--- config.mk ---
export PLATFORM = ihp-sg13g2
export DESIGN_NAME = uart_tx_serializer
export DESIGN_NICKNAME = d
export VERILOG_FILES = /design/src/rtl/uart_pkg.sv /design/src/rtl/uart_tx_bit_timer.sv /design/src/rtl/uart_tx_serializer.sv
export SDC_FILE = /design/constraint.sdc
export NUM_CORES = 1
export LEC_CHECK = 0
export BUFFER_PORTS_ARGS = -buffer_cell sg13g2_buf_4
export CORE_MARGIN = 20
export CORE_UTILIZATION = 55
export CTS_BUF_LIST = sg13g2_buf_16
export CTS_CLUSTER_SIZE = 5
export DETAILED_ROUTE_END_ITERATION = 6
export PLACE_DENSITY_LB_ADDON = 0.05
export SLEW_MARGIN = 40
export SYNTH_ARGS = -nofsm -noshare
export SYNTH_HDL_FRONTEND = slang
export SYNTH_SLANG_ARGS = --single-unit
--- constraint.sdc ---
create_clock -name clk -period 5.1 [get_ports clk]
set_clock_uncertainty 0.2 [all_clocks]
set_input_delay 0.51 -clock clk [delete_from_list [all_inputs] [get_ports clk]]
set_output_delay 0.51 -clock clk [all_outputs]
set_load 0.02 [all_outputs]
--- src/rtl/uart_pkg.sv ---
// Shared UART definitions: frame states, parity selectors and line levels,
// used by both the transmit and the receive paths.
package uart_pkg;

  typedef enum logic [2:0] {
    IDLE   = 3'd0,
    START  = 3'd1,
    DATA   = 3'd2,
    PARITY = 3'd3,
    STOP   = 3'd4
  } uart_state_t;

  localparam logic PAR_EVEN  = 1'b0;
  localparam logic PAR_ODD   = 1'b1;
  localparam logic START_BIT = 1'b0;
  localparam logic STOP_BIT  = 1'b1;

endpackage

--- src/rtl/uart_tx_bit_timer.sv ---
// Bit-time counter: counts 0..eff_prescale-1 and flags the last cycle of each
// bit. The receive path's edge counter has the same shape.
module uart_tx_bit_timer #(
  parameter int PRESCALE_WIDTH = 8
) (
  input  logic                      clk,
  input  logic                      rst,
  input  logic                      restart,
  input  logic [PRESCALE_WIDTH-1:0] eff_prescale,
  output logic                      bit_done
);

  logic [PRESCALE_WIDTH-1:0] count;

  assign bit_done = (count == (eff_prescale - PRESCALE_WIDTH'(1)));

  // Counter wraps on the last cycle of a bit and is held at zero while restarting.
  always_ff @(posedge clk) begin
    if (rst) begin
      count <= '0;
    end else if (restart) begin
      count <= '0;
    end else if (bit_done) begin
      count <= '0;
    end else begin
      count <= count + PRESCALE_WIDTH'(1);
    end
  end

endmodule

--- src/rtl/uart_tx_serializer.sv ---
// UART transmit serializer: valid/ready byte input, start + LSB-first data +
// optional parity + one stop bit, each bit held for max(prescale,1) clocks.
module uart_tx_serializer
  import uart_pkg::*;
#(
  parameter int DATA_WIDTH     = 8,
  parameter int PRESCALE_WIDTH = 8
) (
  input  logic                      clk,
  input  logic                      rst,
  input  logic [PRESCALE_WIDTH-1:0] prescale,
  input  logic                      par_en,
  input  logic                      par_typ,
  input  logic [DATA_WIDTH-1:0]     data_in,
  input  logic                      data_valid,
  output logic                      data_ready,
  output logic                      tx_out,
  output logic                      busy
);

  localparam int IDX_W = (DATA_WIDTH > 1) ? $clog2(DATA_WIDTH) : 1;
  localparam logic [IDX_W-1:0] LAST_IDX = IDX_W'(DATA_WIDTH - 1);

  function automatic logic parity_bit(input logic [DATA_WIDTH-1:0] d, input logic typ);
    return (^d) ^ (typ == PAR_ODD);
  endfunction

  uart_state_t               state;
  uart_state_t               next_state;
  logic [DATA_WIDTH-1:0]     data_l;
  logic                      par_en_l;
  logic                      par_typ_l;
  logic [PRESCALE_WIDTH-1:0] presc_l;
  logic [PRESCALE_WIDTH-1:0] eff_in;
  logic [IDX_W-1:0]          bit_idx;
  logic [IDX_W-1:0]          bit_idx_next;
  logic                      tx_next;
  logic                      bit_done;
  logic                      transfer;

  assign eff_in     = (prescale == '0) ? PRESCALE_WIDTH'(1) : prescale;
  assign data_ready = !rst && ((state == IDLE) || ((state == STOP) && bit_done));
  assign transfer   = data_valid && data_ready;

  uart_tx_bit_timer #(
    .PRESCALE_WIDTH(PRESCALE_WIDTH)
  ) u_bit_timer (
    .clk          (clk),
    .rst          (rst),
    .restart      (state == IDLE),
    .eff_prescale (presc_l),
    .bit_done     (bit_done)
  );

  // Next-state and data-bit index selection.
  always_comb begin
    next_state   = state;
    bit_idx_next = bit_idx;
    case (state)
      IDLE: begin
        if (transfer) next_state = START;
        else          next_state = IDLE;
      end
      START: begin
        if (bit_done) begin
          next_state   = DATA;
          bit_idx_next = '0;
        end else begin
          next_state = START;
        end
      end
      DATA: begin
        if (bit_done) begin
          if (bit_idx == LAST_IDX) begin
            next_state = par_en_l ? PARITY : STOP;
          end else begin
            bit_idx_next = bit_idx + IDX_W'(1);
          end
        end else begin
          next_state = DATA;
        end
      end
      PARITY: begin
        if (bit_done) next_state = STOP;
        else          next_state = PARITY;
      end
      STOP: begin
        if (bit_done) next_state = transfer ? START : IDLE;
        else          next_state = STOP;
      end
      default: next_state = IDLE;
    endcase
  end

  // Line level for the next cycle; registered below so tx_out never glitches.
  always_comb begin
    tx_next = STOP_BIT;
    case (next_state)
      IDLE:    tx_next = STOP_BIT;
      START:   tx_next = START_BIT;
      DATA:    tx_next = data_l[bit_idx_next];
      PARITY:  tx_next = parity_bit(data_l, par_typ_l);
      STOP:    tx_next = STOP_BIT;
      default: tx_next = STOP_BIT;
    endcase
  end

  // Frame state, outputs, and frame settings captured at each transfer.
  always_ff @(posedge clk) begin
    if (rst) begin
      state     <= IDLE;
      bit_idx   <= '0;
      tx_out    <= STOP_BIT;
      busy      <= 1'b0;
      data_l    <= '0;
      par_en_l  <= 1'b0;
      par_typ_l <= PAR_EVEN;
      presc_l   <= PRESCALE_WIDTH'(1);
    end else begin
      state   <= next_state;
      bit_idx <= bit_idx_next;
      tx_out  <= tx_next;
      busy    <= (next_state != IDLE);
      if (transfer) begin
        data_l    <= data_in;
        par_en_l  <= par_en;
        par_typ_l <= par_typ;
        presc_l   <= eff_in;
      end else begin
        data_l    <= data_l;
        par_en_l  <= par_en_l;
        par_typ_l <= par_typ_l;
        presc_l   <= presc_l;
      end
    end
  end

endmodule

==> flow_results.org, run 1 <==
** Run status
- The flow ran to the end, and the final reports show no timing, DRC or antenna violations.

** STA
- Max-fanout violation count :: 0
- Worst Tran Pin Value :: 0.335 ns
- Period utilisation layout :: 47.0%
- Setup repair after global routing left no endpoint under its margin.
- The final number of hold-violating endpoints came to 0.
- Total negative slack for setup checks :: 0 ns
- Slew HR :: 86.6%
- Period minus WS final :: 2.40 ns
- Derived from the worst setup path, the maximum achievable clock frequency is about 420 MHz.
- The max-slew violation count is 0.
- Setup violations remaining at the end of the flow were counted as 0.

** Cells and area
- Combined area of the multi-input logic cells :: 1920 µm²
- Area Growth Syn to Fin :: 26.5%
- With fillers left out, the area of the finished cells amounts to 4740 µm².
- Count of nets after finishing :: 316
- Proportion of layout cells with a drive suffix above 1 :: between 10% and 20%
- The repair_antennas step left the layout with diodes totalling 0.
- Number of inserted filler cells in the final layout :: 301
- The sequential cells in the finished layout cover a total of between 1500 and 2000 µm².

** Clock tree
- TritonCTS built the clock tree.
- Buffers added to address setup during post-CTS repair amount to 0.
- # hold bufs at CTS :: 0
- Clk sink count :: 34
- Post-cts repair resize count :: 0
- At the later pin of the worst-skew pair, clock insertion delay measures 0.16 ns.
- Clock slew seen by the registers of the worst setup and hold paths :: 0.02 ns
- The longest clock path from root to sink contains 2 buffers.
- The H-tree was split into 3 levels.
- Clock tree synthesis selected as its root buffer the cell sg13g2_buf_16.
- Number of buffers created by CTS :: 9

** Route
- Highest metal layer used by the detailed router :: Metal4
- For this block, wires on Metal2 add up to 3.20 mm.
- Number of remaining DRC errors :: 0
- Metal4 wire len :: 96 µm
- In this run the remaining antenna-violating nets after routing total 0.
- Average wire per cell in the routed design :: 20.0 µm
- After the first detailed-routing iteration, the DRC count stood at 56.
- Metal3 wire len :: roughly 2.7 mm
- Detailed-route vias per instance :: ~5.5
- The routed layout has 1633 vias.
- The first TritonRoute pass finished after 4 iterations.
- Summed over all layers, the routed wires come to between 5 and 6 mm.

** Setup path
- The signal on the critical path passes through or4_1 -> nor3_1 -> mux2_1 -> or4_1 -> a21oi_1 -> nand2_1 -> buf_1 -> buf_1 -> mux2_1.
- The critical path is of the reg -> reg type.
- Largest stage delay, worst path :: 0.29 ns
- Data on the critical path is required at its endpoint by a little under 5 ns.
- Slowest-stage cell, CP :: sg13g2_or4_1
- Type of element launching the critical path :: flip-flop
- Arrival time reported for the critical path endpoint :: between 2 and 2.5 ns
- In this run the worst path has a maximum fanout of 8.
- STA classifies the critical path endpoint as a flip-flop.

** Floorplan
- Die area :: about 15000 µm²
- Chip width :: roughly 120 µm
- Pin placement for this block handled 24 I/O pins.
- For this configuration, the core starts out at a cell density of 57.4%.
- During tapcell insertion the tool placed 0 well taps.
- The core region is approximately 6500 µm².
- From bottom edge to top edge, the die measures 122 µm.
- In this run the core area contains 21 standard-cell rows.

** Pwr
- In this run, flip-flops and latches consume 47.3% of the power.
- Static leakage power :: between 100 and 150 nW
- Of the total power, combinational logic draws 10.0%.
- For this design the total switching power over the nets is 0.143 mW.
- Net switching is approximately 17% of the power.
- Relative contribution of the clock network to total power :: 42.8%
- Cell-internal power :: between 0.6 and 0.7 mW
- Peak supply drop :: 0.00171 V
- For this design the ratio of total power to cell area is 174 nW/µm².
- Summing internal, switching and leakage power gives 0.826 mW.

** Yosys
- Of all cell types, the one taking the most synthesized area is sg13g2_dfrbpq_1.
- The cell count after synthesis came out at 228.
- Fraction of synthesized cell area taken by the top area cell type :: between 40 and 50%
- Synth Flop Type :: sg13g2_dfrbpq_1
- Post-synthesis cell type count :: 29
- In this run the cell area of the synthesized design comes to 3740 µm².
- Synthesis inferred 34 register bits.
- Mean area per synthesized cell :: between 15 and 20 µm²
- Count of synthesis-stage warnings from yosys :: 1
- By area the synthesized netlist is led by sg13g2_dfrbpq_1 44%, sg13g2_mux2_1 9.7%, sg13g2_xnor2_1 5.8%.
- Portion of the post-synthesis area used by sequential elements :: 44.5%

** Job
- Max cap viols :: 0

** Global route
- Remaining global-route overflow :: 0
- First-pass GRT wire length :: 10.3 mm
- Via count of the first global-routing pass :: 1796
- The number of antenna violations at the first check in global routing came to 0.
- Entering global routing, the biggest net connects 9 pins.
- In the global route stage, overall resource usage came out at 6.10%.

** Min path
- The path class of the tightest hold or removal check is reg -> reg.

** Placed design
- The wire-length estimate of the detail-placed layout is 4.70 mm.
- Placer's final routability congestion estimate :: 0.506
- Once placement finished, the instance area stood at 4290 µm².
- Input and output buffers added on the ports amount to 23.
-- area by class of cell --
| cell class | instances | share of cell area, % |
|---|---|---|
| Multi-Input combinational cell | 172 | 40.5 |
| Sequential cell | 34 | 35.2 |
| Clock buffer | 9 | 8.62 |
| Timing Repair Buffer | 33 | 8.58 |
| Tie cell | 34 | 5.21 |
| Inverter | 11 | 1.26 |
| Clock inverter | 6 | 0.690 |
-- registers in the layout (all words and copies together), names as in the netlist --
signal	count
data_l	8
presc_l	8
u_bit_timer.count	8
bit_idx	3
state	3
busy	1
par_en_l	1
par_typ_l	1
tx_out	1
-- power by group through the flow --
stage / registers, mW / logic (mW) / clock network, mW
floorplan: 0.391 / 0.0604 / 0
global placement: 0.392 / 0.0810 / 0
detailed placement: 0.392 / 0.0815 / 0
CTS: 0.390 / 0.0820 / 0.357
global route: 0.392 / 0.0912 / 0.368
finish: 0.390 / 0.0822 / 0.353
-- critical path: cells and delay by family (launching register included) --
| kind | cells | cell delay (ns) |
|---|---|---|
| DFF | 1 | 0.22 |
| AOI/OAI and AO/OA | 1 | 0.14 |
| muxes | 2 | 0.38 |
| buffers and inverters | 2 | 0.41 |
| and+or+nand+nor | 4 | 0.93 |
-- stage by stage --
| step | cells | util (%) | hold slack (ns) | setup slack (ns) |
|---|---|---|---|---|
| 2_1_floorplan | 261 | - | 0.0682 | 3.07 |
| 3_3_place_gp | 284 | 65.9 | 0.0915 | 2.76 |
| 3_5_place_dp | 284 | 65.9 | 0.0992 | 2.72 |
| 4_1_cts | 299 | 72.7 | 0.110 | 2.69 |
| 5_1_grt | 299 | 72.7 | 0.140 | 2.50 |
| 6_report | 299 | 72.7 | 0.109 | 2.70 |
-- cell families after synthesis --
| group | synth area share (%) |
|---|---|
| mux | 10.7 |
| xor+xnor | 7.37 |
| other cells | 0.194 |
| compound gates | 7.90 |
| simple gates | 25.2 |
| flops | 44.5 |
| buf+inv | 4.12 |
-- routing by layer --
| layer | GRT usage [%] | up-vias |
|---|---|---|
| Metal1 | - | 911 |
| Metal2 | 15.3 | 697 |
| Metal3 | 9.77 | 25 |
| Metal4 | 0 | 0 |
| Metal5 | 0 | - |
-- synth_stat cells (3+ instances only) --
cell	n
sg13g2_nor2_1	22
sg13g2_nor4_1	4
sg13g2_o21ai_1	10
sg13g2_xnor2_1	15
sg13g2_dfrbpq_1	34
sg13g2_a21oi_1	13
sg13g2_xor2_1	4
sg13g2_inv_1	11
sg13g2_mux2_1	20
sg13g2_nand2_1	13
sg13g2_a22oi_1	3
sg13g2_nor2b_1	22
sg13g2_nand3_1	7
sg13g2_nand4_1	4
sg13g2_nor4_2	3
sg13g2_nand2b_1	8
sg13g2_buf_1	7
sg13g2_nor3_1	7
sg13g2_and2_1	4
sg13g2_buf_4	3
-- layout by cell type, fill, tap and decap left out --
master and count:
sg13g2_nor4_2 3, sg13g2_xnor2_1 15, sg13g2_nand4_1 4, sg13g2_nand2b_1 8, sg13g2_buf_1 10, sg13g2_mux4_1 1, sg13g2_mux2_1 20, sg13g2_nand3b_1 2
sg13g2_nand3_1 7, sg13g2_a21oi_1 13, sg13g2_nor4_1 4, sg13g2_and3_1 1, sg13g2_buf_16 9, sg13g2_a221oi_1 2, sg13g2_nor3_1 7, sg13g2_a22oi_1 3
sg13g2_or4_1 2, sg13g2_nor2_1 22, sg13g2_a21o_1 2, sg13g2_and2_1 4, sg13g2_or2_1 2, sg13g2_tiehi 34, sg13g2_xor2_1 4, sg13g2_nand2_1 13
sg13g2_nor2b_1 22, sg13g2_nor3_2 1, sg13g2_o21ai_1 10, sg13g2_inv_1 17, sg13g2_dfrbpq_1 34, sg13g2_buf_4 23
-- worst paths after layout --
path,startpoint,to,slack (ns),depth (start not counted)
min,u_bit_timer.count[0],u_bit_timer.count[0],0.11,1
max reg2reg,presc_l[0],data_l[1],2.70,9
max,presc_l[0],data_l[1],2.70,9
min reg2reg,u_bit_timer.count[0],u_bit_timer.count[0],0.11,1
Note: power is estimated with default switching activity, not from simulation.
==> inputs of run 2 (changes only) <==
clock period = 2.5 ns   (was 5.1 ns; I/O delays follow)
==> run 2 against run 1 <==
  * Sequential share of layout area stayed put
  * Register-to-register slack worse by 2.5 ns
  * Hold slack worse by 0.071 ns
  * Core utilization stayed put
  * Fmax is 6.2% higher
  * Final area stayed put
  * Critical path depth is 2 higher
  * Global-route usage is 0.22 points lower
  * First-iteration DRC count is 45% lower
  * Clock power is 110% higher
  * Largest cell class unchanged
  * Highest routed layer unchanged
==> flow_results.org, run 2 (synthesis results as in run 1) <==
** Run status
- The flow ran to the end, and the final reports show no timing, DRC or antenna violations.

** STA
- Finish-stage setup viols :: 0
- In the finished design, the share of the clock period the worst path needs comes to 90.3%.
- At the pin with the least slew margin, the transition time is 0.327 ns.
- Count of pins over their slew limit :: 0
- Hold timing on the final database bottoms out at a slack of approximately 0.038 ns.
- The worst pin sits at a relative slew slack of 87.0%.
- Based on the critical path, the design can be clocked at up to 443 MHz.
- Setup repair after global routing left no endpoint under its margin.
- Period minus WS final :: 2.26 ns
- After routing, the total negative slack on setup checks comes to 0 ns.
- The final number of hold-violating endpoints came to 0.
- The max-fanout violation count was 0.

** Pwr
- The analysis attributes to cell leakage a power of 138 nW.
- PD cells :: 356 nW/µm²
- Peak supply drop :: 0.00368 V
- Final Power :: 1.69 mW

** Floorplan
- Effective utilization at floorplan :: between 50 and 60%
- Row generation in the floorplan step produced 21 rows.
- The die is about 120 µm tall.
- Number of well taps :: 0
- During I/O placement, the number of pins put on the boundary was 24.
- Chip width :: 122 µm
- The die covers 15000 µm².
- The core region is roughly 6500 µm².

** Clock tree
- TritonCTS built the clock tree.
- After clock tree synthesis, the repair step resized 0 gates.
- Number of buffers created by CTS :: 9
- # hold bufs at CTS :: 0
- Post-CTS timing repair inserted 0 buffers for setup.
- For this design, the sink count on the clock tree is 34.
- In this run the number of H-tree levels came out at 3.
- Clock slew seen by the registers of the worst setup and hold paths :: 0.02 ns
- Clock latency on the worst-skew pair, taken at its later pin, is 0.16 ns.
- Buffer levels on the longest clock path :: 2
- Root buffer cell :: sg13g2_buf_16

** Global route
- Entering global routing, the biggest net connects 9 pins.
- Overall track demand over capacity in global routing :: under 10%
- For this run, global-route usage on Metal4 was measured as 0%.
- Remaining global-route overflow :: 0
- Metal3 routing resource usage after global routing :: 9.75%
- Antenna violations before repair :: 0
- In the global route stage, Metal2 resource usage came out at 14.3%.
- The number of global-route vias before repair came to 1754.
- The layer flagged by global routing as most heavily used is Metal2.
- The first global-routing pass estimated around 10 mm of wire.

** Cells and area
- Leading cell types in the layout, fill and taps excluded :: 34 x sg13g2_dfrbpq_1, 34 x sg13g2_tiehi, 23 x sg13g2_buf_4, 22 x sg13g2_nor2_1, 22 x sg13g2_nor2b_1
- Largest registers :: data_l (8), presc_l (8), u_bit_timer.count (8)
- Cells fill 72.7% of the core in the end.
- In the final design database the tool counted 316 nets.
- Cells with a size suffix above 1 make up 12.0% of the layout.
- Area Growth Syn to Fin :: 26.5%
- Count of antenna diodes in the layout :: 0

** Placed design
- Placer's final routability congestion estimate :: 0.504
- Buffers placed on the I/O ports in this run total 23.
- Detailed-placement wirelength estimate :: 4.60 mm

** Route
- Detailed-route vias per instance :: 5.63
- For this block, the routed nets add up to 5.94 mm of wire.
- Initial detailed-routing violation count :: 31
- Number of remaining DRC errors :: 0
- Count of antenna-violating nets left after detailed routing :: 0
- After detailed routing, the average wire length per cell comes to around 20 µm.
- Length of the first detailed-routing pass in iterations :: 4
- Via count of the routed design :: 1684

** Setup path
- On the critical path, the stage with the largest delay is an instance of sg13g2_or4_1.
- Most frequent CP cell :: sg13g2_a21oi_1
- In this run the critical register-to-register path is launched from presc_l[0].
- Cells along the critical path :: or4_1 -> nor3_1 -> mux2_1 -> or4_1 -> buf_1 -> nor2_1 -> a21oi_1 -> o21ai_1 -> a21oi_1 -> a21oi_1 -> a22oi_1
- STA classifies the critical path startpoint as a flip-flop.
- The most critical setup path has its startpoint at presc_l[0].
- The critical path is of the reg -> reg type.
- In this run the worst path has a maximum fanout of 7.
- Worst path depth :: 11
- Arrival time reported for the critical path endpoint :: 2.09 ns
- The number of buffers and inverters on the critical path is 1.
- STA classifies the critical path endpoint as a flip-flop.
- On the worst path, the slowest cell contributes a delay of 0.26 ns.
- STA puts the critical path data required time at 2.33 ns.
- Cell family with most CP delay :: simple AND/OR/NAND/NOR gates
- Counting cells, the worst reg-to-reg path comes to 11.

** Min path
- Worst Hold Launch :: rst
- In this run the worst hold path is classified as in -> reg.
- The worst hold path passes through 2 cells.

** Job
- The tool flagged a number of max-cap violations equal to 0.
[run 2: final timing paths]
| check | endpoint | slack (ns) |
|---|---|---|
| worst min-delay path | state[2] | 0.04 |
| worst max register to register | tx_out | 0.24 |
| worst min register to register | u_bit_timer.count[0] | 0.09 |
| worst max-delay path | tx_out | 0.24 |
[run 2: layout make-up]
cell class                      instances  area [µm²]
Clock inverter                          6        32.7
Timing Repair Buffer                   33         406
Clock buffer                            9         408
Inverter                               11        59.9
Tie cell                               34         247
Sequential cell                        34        1670
Fill cell                             316        1780
Multi-Input combinational cell        172        1920
[run 2: through the flow]
stage	std cells	setup WS [ns]	instance area, µm²
finish	299	0.241	4740
global route	299	0.112	4740
detailed placement	284	0.250	4290
CTS	299	0.238	4740
floorplan	261	0.466	3980
global placement	284	0.314	4290
[run 2: layer usage]
metal   routed length, µm  share of wire (%)
Metal5                  0                  0
Metal4                126                2.1
Metal3               2790                 47
Metal2               3020                 51
[run 2: worst reg2reg max path, delay by kind of cell, from the launching register on]
family	cells	stage delay (ns)
flops	1	0.22
compound gates	5	0.52
simple gates	4	0.84
buf+inv	1	0.16
mux	1	0.21
[run 2: where the power goes]
part	internal, mW	switching (mW)	total [mW]
Sequential	0.776	0.0202	0.797
Clock	0.529	0.195	0.724
Combinational	0.0893	0.0758	0.165
Total	1.39	0.291	1.69
==> inputs of run 3 (changes only) <==
BUFFER_PORTS_ARGS = -buffer_cell sg13g2_buf_2   (was -buffer_cell sg13g2_buf_4)
SKIP_LAST_GASP = 1   (was default)
==> run 3 against run 2 <==
  * First-iteration DRC count grew 39%
  * Sequential power is essentially flat
  * Final area is 2.6% lower
  * Setup slack improved by 0.061 ns
  * Count of clock-buffer cells in the layout stayed put
  * Via count shrank 3.0%
  * Cell count did not move
  * Critical path depth is 1 lower
  * Clock power decreased by 0.8%
  * Hold slack better by 0.046 ns
  * Fmax grew 2.8%
  * Core utilization down 1.9 points
  * Largest cell class unchanged
  * Largest power group unchanged
==> flow_results.org, run 3 (synthesis results as in run 1) <==
** Run status
- Status :: complete, no violations

** STA
- At the pin with the least slew margin, the transition time is 0.332 ns.
- After layout, the minimum clock period comes to 2.20 ns.
- Total negative slack for setup checks :: 0 ns
- Setup violations remaining at the end of the flow were counted as 0.
- For this run, the top clock speed supported by timing is 455 MHz.
- The worst pin sits at a relative slew slack of 86.8%.
- Unrepaired setup endpoints after global routing :: false
- Hold_ws :: between 0.08 and 0.09 ns
- Period utilisation layout :: slightly below 90%
- Max-fanout violation count :: 0
- Final-report hold violation count :: 0
- The max-slew violation count came to 0.

** Min path
- Hold Crit Class :: in -> reg
- Count of cells along the worst hold path :: 3
- Worst Hold Launch :: prescale[0]

** Setup path
- The slowest stage of the critical path belongs to the cell sg13g2_or4_1.
- Data arrives at the worst endpoint at between 2 and 2.5 ns.
- Depth of the most critical reg-to-reg path :: 10
- Reg-to-reg critical path startpoint :: presc_l[0]
- Largest stage delay, worst path :: 0.31 ns
- The signal on the critical path passes through or4_1 -> nor3_1 -> mux2_1 -> or4_1 -> nor2_1 -> nand4_1 -> nand3_1 -> a21o_1 -> a21oi_1 -> a22oi_1.
- The worst setup path is captured at a flip-flop.
- Path type of the worst setup path :: reg -> reg
- Type of element launching the critical path :: flip-flop
- Highest net fanout along the worst path :: 8
- Required arrival time at the worst endpoint :: 2.33 ns
- In this design, the critical path's most frequently occurring cell is sg13g2_or4_1.
- Tracing the worst setup path back leads to its startpoint at presc_l[0].
- Flop2flop setup slack :: roughly 0.30 ns

** Clock tree
- The number of hold buffers added after CTS was 0.
- Clock slew seen by the registers of the worst setup and hold paths :: ~0.02 ns
- Root buffer cell :: sg13g2_buf_16
- Post-CTS repair changed the size of 0 cells.
- H-Tree Level Count :: 3
- Clock tree synthesis inserted a total of 9 buffers.
- The clock drives 34 sinks.
- Clock network latency to the later pin of the worst-skew pair :: 0.16 ns
- Setup fix buffers added after clock tree synthesis :: 0
- TritonCTS built the clock tree.
- Buffer levels on the longest clock path :: 2

** Route
- Using the TritonRoute via totals, the vias-per-cell ratio works out to approximately 5.5.
- For this run, design rule violations remaining after detail routing come to 0.
- In this run the remaining antenna-violating nets after routing total 0.
- The detailed router finished its first iteration with 43 violations.
- For this block, the routed nets add up to 5.81 mm of wire.
- Average wire per cell in the routed design :: between 15 and 20 µm
- For this run, the detailed router's first-pass iteration total came to 4.
- Via count of the routed design :: 1634

** Floorplan
- Number of well taps :: 0
- Die area :: 15000 µm²
- Std-Cell Core Area :: approximately 6500 µm²
- IO Pins :: 24
- Measured along the x axis, the die boundary spans 122 µm.
- The initial utilization of the core area, before any placement, comes to 57.4%.
- Site row count :: 21
- From bottom edge to top edge, the die measures 122 µm.

** Global route
- First-pass GRT wire length :: 9.90 mm
- Pin count of the biggest net entering global routing :: 9
- The number of antenna violations at the first check in global routing came to 0.
- For this run the aggregate overflow at the end of global routing stands at 0.
- Overall track demand over capacity in global routing :: between 5 and 6%
- The number of global-route vias before repair is 1727.

** Cells and area
- The top cell types in the final layout, fill and taps aside, are 34 x sg13g2_dfrbpq_1, 34 x sg13g2_tiehi, 23 x sg13g2_buf_2, 22 x sg13g2_nor2_1, 22 x sg13g2_nor2b_1.
- Area Growth Syn to Fin :: 23.2%
- Final non-filler cell total :: ~300
- Proportion of layout cells with a drive suffix above 1 :: 12.0%
- Number of inserted filler cells in the final layout :: roughly 300
- Count of nets after finishing :: 316
- Combined area of the multi-input logic cells :: 1920 µm²
- Registers take roughly 1700 µm².
- The largest registers in the layout are data_l (8), presc_l (8), u_bit_timer.count (8).
- With fillers left out, the area of the finished cells amounts to 4610 µm².
- Count of antenna diodes in the layout :: 0

** Pwr
- Sw Pwr :: 0.286 mW
- Per report_power, the combinational group accounts for 9.4% of the total.
- Power spread over the standard cell area amounts to 363 nW/µm².
- Seq pwr share :: a little under half
- Cell internal power was estimated by the tool at 1.39 mW.
- VDD sags by at most 0.00482 V.
- Switching power as a share of total power :: 17.1%
- Static leakage power :: between 100 and 150 nW
- Relative contribution of the clock network to total power :: 42.9%

** Placed design
- After legalization and detailed placement, the total HPWL measured 4.60 mm.
- Placer's final routability congestion estimate :: 0.519
- In this run, placement finished with an instance count of around 280.
- Summing all placed instances gives a cell area of 4170 µm².
- Number of I/O port buffers :: 23

** Job
- Max cap viols :: 0
[run 3: changes by cell type in the layout (fill, tap and decap cells not counted)]
cell,before,now
sg13g2_buf_2,0,23
sg13g2_buf_4,23,0
[run 3: power by group through the flow]
| stage | Combinational, mW | Clock (mW) | Sequential (mW) |
|---|---|---|---|
| after floorplan | 0.123 | 0 | 0.797 |
| after detailed placement | 0.156 | 0 | 0.801 |
| final | 0.158 | 0.718 | 0.796 |
| after CTS | 0.157 | 0.730 | 0.796 |
| after global placement | 0.155 | 0 | 0.801 |
| after global routing | 0.174 | 0.753 | 0.799 |
[run 3: critical path: cells and delay by family, from the launching register on]
family             cells  cell delay, ns
muxes                  1            0.21
AOI/OAI and AO/OA      3            0.26
DFF                    1            0.22
and+or+nand+nor        6            1.18
[run 3: path summary, 6_finish.rpt]
check | endpoint
max | tx_out
min | presc_l[0]
max reg2reg | tx_out
min reg2reg | u_bit_timer.count[0]
[run 3: stage by stage]
stage	setup slack [ns]	power, mW	utilization, %
after CTS	0.313	1.68	70.8
after global routing	0.168	1.73	70.8
after detailed placement	0.325	0.957	64.0
after global placement	0.330	0.956	64.0
after floorplan	0.466	0.920	-
final	0.302	1.67	70.8
[run 3: routing by layer]
metal	track usage (%)	routed length, µm
Metal2	14.3	2960
Metal3	9.38	2710
Metal4	0	136
Metal5	0	0
[run 3: final cells by class]
| class | count | share of cell area [%] |
|---|---|---|
| Clock buffer | 9 | 8.85 |
| Multi-Input combinational cell | 172 | 41.6 |
| Clock inverter | 6 | 0.708 |
| Inverter | 11 | 1.30 |
| Tie cell | 34 | 5.35 |
| Sequential cell | 34 | 36.1 |
| Timing Repair Buffer | 33 | 6.10 |
